## config.mk

```make
export PLATFORM = ihp-sg13g2
export DESIGN_NAME = rr_referee
export DESIGN_NICKNAME = d
export VERILOG_FILES = /design/src/rtl/referee_pkg.sv /design/src/rtl/rr_arbiter.sv /design/src/rtl/rr_referee.sv
export SDC_FILE = /design/constraint.sdc
export NUM_CORES = 1
export LEC_CHECK = 0
export ABC_CLOCK_PERIOD_IN_PS = 1400
export BUFFER_PORTS_ARGS = -buffer_cell sg13g2_buf_2
export CAP_MARGIN = 20
export CORE_ASPECT_RATIO = 0.75
export CORE_MARGIN = 24
export CORE_UTILIZATION = 38
export CTS_CLUSTER_SIZE = 6
export DETAILED_ROUTE_END_ITERATION = 8
export PLACE_DENSITY_LB_ADDON = 0.25
export SETUP_SLACK_MARGIN = 0.02
export SYNTH_ARGS = -nofsm -noshare
export SYNTH_HDL_FRONTEND = slang
export SYNTH_SLANG_ARGS = --single-unit
```

## constraint.sdc

```tcl
create_clock -name clk -period 1.4 [get_ports clk]
set_input_delay 0.07 -clock clk [delete_from_list [all_inputs] [get_ports clk]]
set_output_delay 0.07 -clock clk [all_outputs]
set_load 0.02 [all_outputs]
```

## src/rtl/referee_pkg.sv

```systemverilog
// rtl/referee_pkg.sv - shared constants, grant type and round-robin search helper
package referee_pkg;

    localparam int NUM_Q         = 4;
    localparam int QIDX_W        = 2;
    localparam int DEF_LINE_SIZE = 12;
    localparam int CLASS_LSB     = 8;
    localparam int CLASS_MSB     = 9;

    // After reset the search starts just past queue 3, so queue 0 wins first
    localparam logic [QIDX_W-1:0] LAST_GRANT_RST = 2'd3;

    typedef struct packed {
        logic              valid;
        logic [QIDX_W-1:0] idx;
    } grant_t;

    // First requesting queue in the order last+1, last+2, last+3, last+4 (mod NUM_Q)
    function automatic grant_t rr_next(input logic [QIDX_W-1:0] last,
                                       input logic [NUM_Q-1:0]  req);
        grant_t            g;
        logic [QIDX_W-1:0] cand;
        g = '0;
        for (int k = 1; k <= NUM_Q; k++) begin
            cand = last + QIDX_W'(k);
            if (!g.valid && req[cand]) begin
                g.valid = 1'b1;
                g.idx   = cand;
            end
        end
        return g;
    endfunction

endpackage

```

## src/rtl/rr_arbiter.sv

```systemverilog
// rtl/rr_arbiter.sv - rotating-priority grant with last-winner register
module rr_arbiter
    import referee_pkg::*;
(
    input  logic              clk,
    input  logic              reset,
    input  logic [NUM_Q-1:0]  req,
    input  logic              enable,
    output logic [NUM_Q-1:0]  grant,
    output logic              grant_valid,
    output logic [QIDX_W-1:0] grant_idx
);

    logic [QIDX_W-1:0] last_grant;
    grant_t            pick;

    // Grant is purely combinational from req, enable and the last winner; reset kills it at once
    always_comb begin
        pick        = rr_next(last_grant, req);
        grant_valid = pick.valid && enable && reset;
        grant_idx   = pick.idx;
        grant       = '0;
        if (grant_valid) begin
            grant[pick.idx] = 1'b1;
        end
    end

    // Remember the winner so the next search begins after it; no grant leaves it untouched
    always_ff @(posedge clk or negedge reset) begin
        if (!reset) begin
            last_grant <= LAST_GRANT_RST;
        end else if (grant_valid) begin
            last_grant <= grant_idx;
        end
    end

endmodule

```

## src/rtl/rr_referee.sv

```systemverilog
// rtl/rr_referee.sv - round-robin drain of four class queues into one egress FIFO
module rr_referee
    import referee_pkg::*;
#(
    parameter int LINE_SIZE = DEF_LINE_SIZE,
    parameter int CNT_WIDTH = 5
) (
    input  logic                       clk,
    input  logic                       reset,
    input  logic [NUM_Q-1:0]           empty,
    input  logic [NUM_Q*LINE_SIZE-1:0] data_in,
    input  logic                       almost_full,
    output logic [NUM_Q-1:0]           pop,
    output logic                       push,
    output logic [LINE_SIZE-1:0]       data_out,
    input  logic                       cnt_req,
    input  logic [QIDX_W-1:0]          cnt_idx,
    output logic                       cnt_valid,
    output logic [CNT_WIDTH-1:0]       cnt_value,
    output logic                       idle
);

    logic                 grant_valid;
    logic [QIDX_W-1:0]    grant_idx;
    logic                 cap_valid;
    logic [QIDX_W-1:0]    cap_idx;
    logic [QIDX_W-1:0]    emit_idx;
    logic [LINE_SIZE-1:0] lanes [NUM_Q];
    logic [LINE_SIZE-1:0] lane_word;
    logic [CNT_WIDTH-1:0] fwd_cnt [NUM_Q];

    rr_arbiter u_arb (
        .clk         (clk),
        .reset       (reset),
        .req         (~empty),
        .enable      (~almost_full),
        .grant       (pop),
        .grant_valid (grant_valid),
        .grant_idx   (grant_idx)
    );

    for (genvar i = 0; i < NUM_Q; i++) begin : g_lane
        assign lanes[i] = data_in[i*LINE_SIZE +: LINE_SIZE];
    end

    // The source presents a popped word one cycle after the pop, on the lane the capture tag names
    always_comb begin
        lane_word = lanes[cap_idx];
    end

    // Capture stage: remember which lane will carry the word popped this cycle
    always_ff @(posedge clk or negedge reset) begin
        if (!reset) begin
            cap_valid <= 1'b0;
            cap_idx   <= '0;
        end else begin
            cap_valid <= grant_valid;
            if (grant_valid) begin
                cap_idx <= grant_idx;
            end
        end
    end

    // Emit stage: register the presented word and raise the egress write for one cycle
    always_ff @(posedge clk or negedge reset) begin
        if (!reset) begin
            push     <= 1'b0;
            data_out <= '0;
            emit_idx <= '0;
        end else begin
            push <= cap_valid;
            if (cap_valid) begin
                data_out <= lane_word;
                emit_idx <= cap_idx;
            end
        end
    end

    // Counters bump at the close of the push cycle, so a read issued alongside sees the old count
    always_ff @(posedge clk or negedge reset) begin
        if (!reset) begin
            for (int i = 0; i < NUM_Q; i++) begin
                fwd_cnt[i] <= '0;
            end
        end else if (push) begin
            fwd_cnt[emit_idx] <= fwd_cnt[emit_idx] + CNT_WIDTH'(1);
        end
    end

    // Debug read port: one-cycle registered response, value held between requests
    always_ff @(posedge clk or negedge reset) begin
        if (!reset) begin
            cnt_valid <= 1'b0;
            cnt_value <= '0;
        end else begin
            cnt_valid <= cnt_req;
            if (cnt_req) begin
                cnt_value <= fwd_cnt[cnt_idx];
            end
        end
    end

    // Idle when nothing is being popped, nothing is in either stage and every source is drained
    always_comb begin
        idle = !reset || (!grant_valid && !cap_valid && !push && (&empty));
    end

endmodule

```

==> results of run 1 <==
repair_timing:
item | in CTS | in global routing
hold buffers | 1 | 0
setup buffers | 2 | 1
pin swaps | 1 | 1
hold endpoints to repair | 1 | 0
setup endpoints to repair | 1 | 2
resized for setup | 0 | 0
synthesized netlist by cell type:
library cell     number  share of area
sg13g2_mux2_1        19          0.080
sg13g2_xor2_1         1         0.0034
sg13g2_nor3_1         1         0.0021
sg13g2_a221oi_1       3          0.010
sg13g2_dfrbpq_1      46           0.52
sg13g2_nand3_1        5          0.010
sg13g2_xnor2_1       13          0.044
sg13g2_nand4_1        2         0.0050
sg13g2_a21o_1         2         0.0059
sg13g2_buf_8          1         0.0055
sg13g2_a21oi_1        5          0.010
sg13g2_nand2b_1       2         0.0042
sg13g2_nor3_2         1         0.0038
sg13g2_nand2_1       10          0.017
sg13g2_nand3b_1       2         0.0059
sg13g2_and3_1         2         0.0059
sg13g2_and2_1         4         0.0084
sg13g2_nor2b_1        3         0.0063
sg13g2_nor2_1         6          0.010
sg13g2_o21ai_1        8          0.017
sg13g2_or2_1          2         0.0042
sg13g2_mux4_1        20           0.18
sg13g2_buf_4          1         0.0034
sg13g2_mux2_2         1         0.0046
sg13g2_buf_2          3         0.0063
sg13g2_buf_16         1          0.010
sg13g2_buf_1          7          0.012
sg13g2_inv_1          6         0.0076
report_power, final:
| group | switching [mW] | internal (mW) | total (mW) |
|---|---|---|---|
| clock | 0.275 | 0.240 | 0.516 |
| sequential | 0.250 | 2.38 | 2.63 |
| combinational | 0.535 | 0.700 | 1.23 |
cell type report:
class,count,area [sq um],share of cell area
repair buffers,99,900,0.173
inverters,6,32.7,0.00628
flip-flops and latches,46,2250,0.433
clock buffers,9,131,0.0251
clock inverters,2,10.9,0.00209
multi-input cells,112,1880,0.361
worst max-delay path, cell delays in order (launching register included):
cell and delay (ns):
sg13g2_dfrbpq_1 0.23, sg13g2_nor2_1 0.11, sg13g2_a221oi_1 0.13, sg13g2_a221oi_1 0.21, sg13g2_nor2b_1 0.14, sg13g2_buf_2 0.11
stage by stage:
stage,utilization,cells
after global routing,0.487,274
after global placement,0.470,259
after CTS,0.486,273
after detailed placement,0.470,259
after floorplan,-,177
final,0.487,274
sequential cells by signal (all words and copies together) (netlist names):
name / count
cap_idx: 2
cnt_value: 5
emit_idx: 2
cap_valid: 1
cnt_valid: 1
push: 1
data_out: 12
u_arb.last_grant: 2
fwd_cnt: 20
layer usage:
| layer | vias to the layer above | wire length [microns] |
|---|---|---|
| Metal5 | - | 0 |
| Metal4 | 0 | 17 |
| Metal3 | 6 | 4390 |
| Metal2 | 779 | 4440 |
| Metal1 | 893 | - |
worst paths after layout:
kind,from,to,cells past startpoint
setup / recovery,u_arb.last_grant[1]$_DFFE_PN1P_,pop[3],5
hold / removal,reset,fwd_cnt[7]$_DFFE_PN0P_,1
setup reg to reg,emit_idx[0]$_DFFE_PN0P_,fwd_cnt[17]$_DFFE_PN0P_,4
hold reg to reg,cap_valid$_DFF_PN0_,push$_DFF_PN0_,0
max in group asynchronous,reset,emit_idx[0]$_DFFE_PN0P_,3
min in group clk,almost_full,u_arb.last_grant[1]$_DFFE_PN1P_,4
cell families after synthesis:
| family | count (synthesis) | synth area share |
|---|---|---|
| buffers and inverters | 19 | 0.0449 |
| muxes | 40 | 0.261 |
| AOI/OAI and AO/OA | 18 | 0.0432 |
| DFF | 46 | 0.521 |
| and+or+nand+nor | 40 | 0.0831 |
| xor gates and xnor gates | 14 | 0.0470 |
==> results_dict.tcl, run 1 <==
set metrics [dict create \
    highest_count_cells_in_the_layout_ignoring_fill_and_taps "sg13g2_buf_2 (82), sg13g2_dfrbpq_1 (46), sg13g2_mux4_1 (20), sg13g2_mux2_1 (19), sg13g2_buf_1 (14)" \
    synthesis.area_sq_mm 0.00432 \
    placed_area_sq_mm 0.00502 \
    leakagePower_nw 373 \
    cts.path.max_buffers 2 \
    vdd.ir_drop.worst_mv 14.4 \
    final_common_cell "sg13g2_buf_2" \
    rows 23 \
    unrepaired_setup_endpoints_after_global_routing "no" \
    wl_per_cell_microns 32.3 \
    gr-usage-all-layers 0.0505 \
    cts_tree "built" \
    setup-tns-final_ns 0 \
    power_per_cell_area_mw_per_mm2 843 \
    setup.worst_path.class "reg2out" \
    critPathCaptureType "primary output" \
    setup-violations-final 0 \
    finalWeightedCongestion 0.559 \
    initial_antenna_violation_count 0 \
    detailed_route_via_count 1678 \
    gr-usage-metal3 0.0889 \
    design.portCount 82 \
    timing.final.crit_period_ns 1.23 \
    cp.required_ns 1.33 \
    fill_cell_count 616 \
    final_report_hold_violation_count 0 \
    drt_iter0_markers 88 \
    cts.clk_slew.worst_paths_ns 0.04 \
    clock_tree.root_cell "sg13g2_buf_4" \
    setup_slack_ns 0.168 \
    gr-max-usage-layer "Metal2" \
    dp_hpwl_mm 7.22 \
    slew_viol_final 0 \
    max_cap_violations 0 \
    fmaxAchievable_mhz 812 \
    drtAntennaViolNets 0 \
    arr_time_crit_path_ns 1.16 \
    worstMarginPinSlew_ns 0.324 \
    first_global_vias 1927 \
    critPathMaxFanout 7 \
    clkSinkCount 46 \
    io_buffers 81 \
    die-area_sq_mm 0.0240 \
    worst_setup_path_start_kind "flop" \
    layout_worst_path_cycle_share 0.880 \
    globalRoutemetal4Util 0 \
    netlist-cell-type-count 28 \
    core-area_sq_mm 0.0107 \
    drv_fanout 0 \
    postSynthCellCount 177 \
    design_power_total_mw 4.38 \
    clk_latency_ns 0.22 \
    postRouteWirelength_mm 8.85 \
    holdCritPathClass "in2async" \
    die_width_microns 171 \
    numCtsBuffers 9 \
    global_route.overflow_total 0 \
    timing.slew.headroom 0.871 \
    avgSynthCellArea_sq_um 24.4 \
    fin_worst_skew_ns 0.00323 \
    portion_of_the_post_synthesis_area_used_by_sequential_elements 0.521 \
    synth.yosys.warnings 1 \
    grt_first_pass_wirelength_mm 13.6 \
    die_height_microns 140 \
    fin_hold_ws_ns 0.0894 \
    effective_utilization_at_floorplan 0.405 \
    r2r_slack_ns 0.26 \
    gr-usage-metal2 0.116 \
    n_antenna_cell 0 \
    mappedNetlistNets 235 \
    placement.setup.worst_slack_ns 0.275 \
    number_of_well_taps 0 \
    final_net_count 332 \
    post_route_cells_drive_above_1_share 0.347 \
    largest_net_degree_at_the_start_of_global_routing 9 \
    synth_seq_cells 46 \
    post-route-cell-area_sq_mm 0.00520 \
    vias_per_cell 6.12 \
    remaining_drc_errors 0 \
    drtPass1Iterations 4 \
    cts-htree-levels 3 \
    status "finished clean" \
    areaGrowthSynthToFinish_pct 20.4 \
]
No activity file was read; power rests on OpenSTA's default activity.
==> run 2: changes to the inputs <==
--- a/config.mk
+++ b/config.mk
@@ -5,6 +5,7 @@
 export SDC_FILE = /design/constraint.sdc
 export NUM_CORES = 1
 export LEC_CHECK = 0
+export ABC_AREA = 1
 export ABC_CLOCK_PERIOD_IN_PS = 1400
 export BUFFER_PORTS_ARGS = -buffer_cell sg13g2_buf_2
 export CAP_MARGIN = 20
==> run 2 against run 1 <==
  * Setup slack got worse by 0.24 ns
  * Total power grew 25%
  * Largest power group unchanged
  * Final area increased by 16%
  * Critical endpoint unchanged
  * Sequential share of layout area down 5.9 points
  * Combinational power rose by 79%
  * Critical path depth is 4 higher
  * Wire length up 32%
  * Synthesized cell count grew 97%
  * Global-route usage up 1.1 points
  * The flow now finishes with violations (setup timing)
==> results_dict.tcl, run 2 <==
set metrics [dict create \
    status "finished with violations" \
    failed_checks "setup timing" \
    detailed_route_via_count 2728 \
    highest_count_cells_in_the_layout_ignoring_fill_and_taps "sg13g2_buf_2 (82), sg13g2_o21ai_1 (50), sg13g2_dfrbpq_1 (45), sg13g2_nand2_1 (43)" \
    effective_utilization_at_floorplan 0.395 \
    cp_cell_sequence "buf_8, o21ai_1, nor2_2, nor2_2, nand3_1, nand2_2, nand3_1, nor2b_1, buf_2" \
    drtAntennaViolNets 0 \
    reg.largest.list "fwd_cnt x20, data_out x12, cnt_value x5" \
    postSynth.topFlopCell "sg13g2_dfrbpq_1" \
    worst_hold_startpoint "data_in[13]" \
    drv_fanout 0 \
    numCtsBuffers 9 \
    areaGrowthSynthToFinish_pct 24.2 \
    setup-violations-final 4 \
    area_share_of_the_largest_cell_type_after_synthesis 0.464 \
    critical_path.slowest_cell "sg13g2_dfrbpq_2" \
    cts.clk_slew.worst_paths_ns 0.05 \
    die-area_sq_mm 0.0260 \
    largest_net_degree_at_the_start_of_global_routing 9 \
    global_route.overflow_total 0 \
    first_global_vias 2721 \
    largest_register_ffs 20 \
    design.portCount 82 \
    placement.setup.worst_slack_ns 0.0505 \
    clk_latency_ns 0.23 \
    timing.slew.headroom 0.883 \
    critPathBufInv 2 \
    clkSinkCount 46 \
    slew_viol_final 0 \
    critPathMaxFanout 7 \
    final_net_count 532 \
    final_report_hold_violation_count 0 \
    vdd.ir_drop.worst_mv 10.8 \
    rows 25 \
    dp_hpwl_mm 9.33 \
    max_stage_delay_ns 0.22 \
    setup.worst_path.class "reg2out" \
    layout.core_utilization 0.490 \
    avgSynthCellArea_sq_um 13.9 \
    critPathCaptureType "primary output" \
    final_common_cell "sg13g2_buf_2" \
    setup_slack_ns -0.0676 \
    number_of_well_taps 0 \
    holdCritPathClass "in2reg" \
    synth_seq_cells 46 \
    fmaxAchievable_mhz 681 \
    worst_setup_startpoint "u_arb.last_grant[0]$_DFFE_PN1P_" \
    arr_time_crit_path_ns 1.40 \
    synth.area.top_cells "sg13g2_dfrbpq_1 (46%), sg13g2_o21ai_1 (9.3%), sg13g2_nand2_1 (7.2%), sg13g2_nor2_1 (6.7%), sg13g2_a21oi_1 (6.4%)" \
    fill_cell_count 750 \
    power_per_cell_area_mw_per_mm2 910 \
    leakagePower_nw 420 \
    unrepaired_setup_endpoints_after_global_routing "yes" \
    multi_input_area_sq_mm 0.00231 \
    remaining_drc_errors 0 \
    netlist-cell-type-count 22 \
    clock_tree.root_cell "sg13g2_buf_4" \
    synth.yosys.warnings 1 \
    core-area_sq_mm 0.0123 \
    postSynthCellCount 349 \
    synthesis.area_sq_mm 0.00485 \
    fin_worst_skew_ns 0.00750 \
    finalWeightedCongestion 0.517 \
    wl_per_cell_microns 24.6 \
    registers.top_by_ff_count "fwd_cnt" \
    n_antenna_cell 0 \
    timing.final.crit_period_ns 1.47 \
    setup-tns-final_ns -0.223 \
    cts.path.max_buffers 2 \
    vias_per_cell 5.76 \
    critical-path-top-delay-family "simple AND/OR/NAND/NOR gates" \
    initial_antenna_violation_count 0 \
    rr_startpoint "emit_idx[0]$_DFFE_PN0P_" \
    portion_of_the_post_synthesis_area_used_by_sequential_elements 0.464 \
    io_buffers 81 \
    worstMarginPinSlew_ns 0.293 \
    worst_setup_path_start_kind "flop" \
    die_width_microns 179 \
    postRouteWirelength_mm 11.7 \
    layout_worst_path_cycle_share 1.05 \
    cp.required_ns 1.33 \
    gr-usage-all-layers 0.0611 \
    synth.most_common_cell "sg13g2_o21ai_1" \
    cts_tree "built" \
    grt_first_pass_wirelength_mm 18.0 \
    synth_largest_area_cell "sg13g2_dfrbpq_1" \
    cts-htree-levels 3 \
    drtPass1Iterations 4 \
    seq_area_sq_mm 0.00226 \
    max_cap_violations 0 \
    post_route_cells_drive_above_1_share 0.251 \
    mappedNetlistNets 407 \
    drt_iter0_markers 185 \
    synth.top_cells.by_count "sg13g2_o21ai_1 (50), sg13g2_nand2_1 (48), sg13g2_dfrbpq_1 (46)" \
    die_height_microns 146 \
]
[run 2: changes by cell type after synthesis, sizes merged, moves of 10 or more]
cell    delta
nor2      +47
o21ai     +42
nand2     +38
inv       +34
a21oi     +29
mux4      -20
nand3     +14
a22oi     +12
mux2      -12
nand2b    +11
xnor2     -10
[run 2: final timing paths]
check | endpoint | slack (ns) | cells past startpoint
worst max-delay path | pop[3] | -0.07 | 9
worst min-delay path | data_out[1]$_DFFE_PN0P_ | 0.05 | 3
worst max register to register | fwd_cnt[4]$_DFFE_PN0P_ | 0.17 | 8
worst min register to register | push$_DFF_PN0_ | 0.24 | 0
max in group asynchronous | data_out[6]$_DFFE_PN0P_ | 0.75 | 3
min in group asynchronous | fwd_cnt[7]$_DFFE_PN0P_ | 0.09 | 1
[run 2: area by class of cell]
class | instances | area share
clock inverter | 2 | 0.00181
clock buffer | 9 | 0.0217
sequential | 46 | 0.374
timing repair buffer | 125 | 0.182
multi-input combinational | 252 | 0.384
inverter | 40 | 0.0367
[run 2: cells by family after synthesis]
| group | count (synthesis) | share of synthesized area |
|---|---|---|
| buffers and inverters | 51 | 0.0692 |
| AOI/OAI and AO/OA | 96 | 0.184 |
| muxes | 8 | 0.0299 |
| xor gates and xnor gates | 3 | 0.00897 |
| DFF | 46 | 0.464 |
| and+or+nand+nor | 145 | 0.244 |
[run 2: report_power, final]
| group | switching [mW] | total, mW | internal, mW |
|---|---|---|---|
| Sequential | 0.259 | 2.75 | 2.49 |
| Clock | 0.289 | 0.530 | 0.241 |
| Combinational | 1.31 | 2.20 | 0.896 |
| Total | 1.85 | 5.48 | 3.63 |
[run 2: tightest hold or removal path, stage by stage]
cell	delay, ns
sg13g2_buf_2	0.06
sg13g2_nor2_1	0.06
sg13g2_o21ai_1	0.06
[run 2: metrics by stage]
| step | instance area (sq um) | instances | power (mW) | hold WS, ns |
|---|---|---|---|---|
| CTS | 5950 | 469 | 5.39 | 0.0380 |
| finish | 6030 | 474 | 5.48 | 0.0502 |
| detailed placement | 5690 | 448 | 4.75 | 0.176 |
| global route | 6030 | 474 | 5.85 | 0.0375 |
| floorplan | 4850 | 349 | 4.10 | 0.102 |
| global placement | 5690 | 448 | 4.74 | 0.177 |
[run 2: timing repair]
action | 4_1_cts | 5_1_grt
hold buffers | 1 | 0
endpoints found under the setup margin | 4 | 5
resized for setup | 7 | 10
pin swaps | 6 | 9
setup buffers | 9 | 5
hold endpoints to repair | 1 | 0
[run 2: metal layers]
layer	routed length, microns	share of wire	track usage
Metal4	294	0.025	0
Metal2	6300	0.54	0.151
Metal5	0	0	0
Metal3	5080	0.44	0.0984
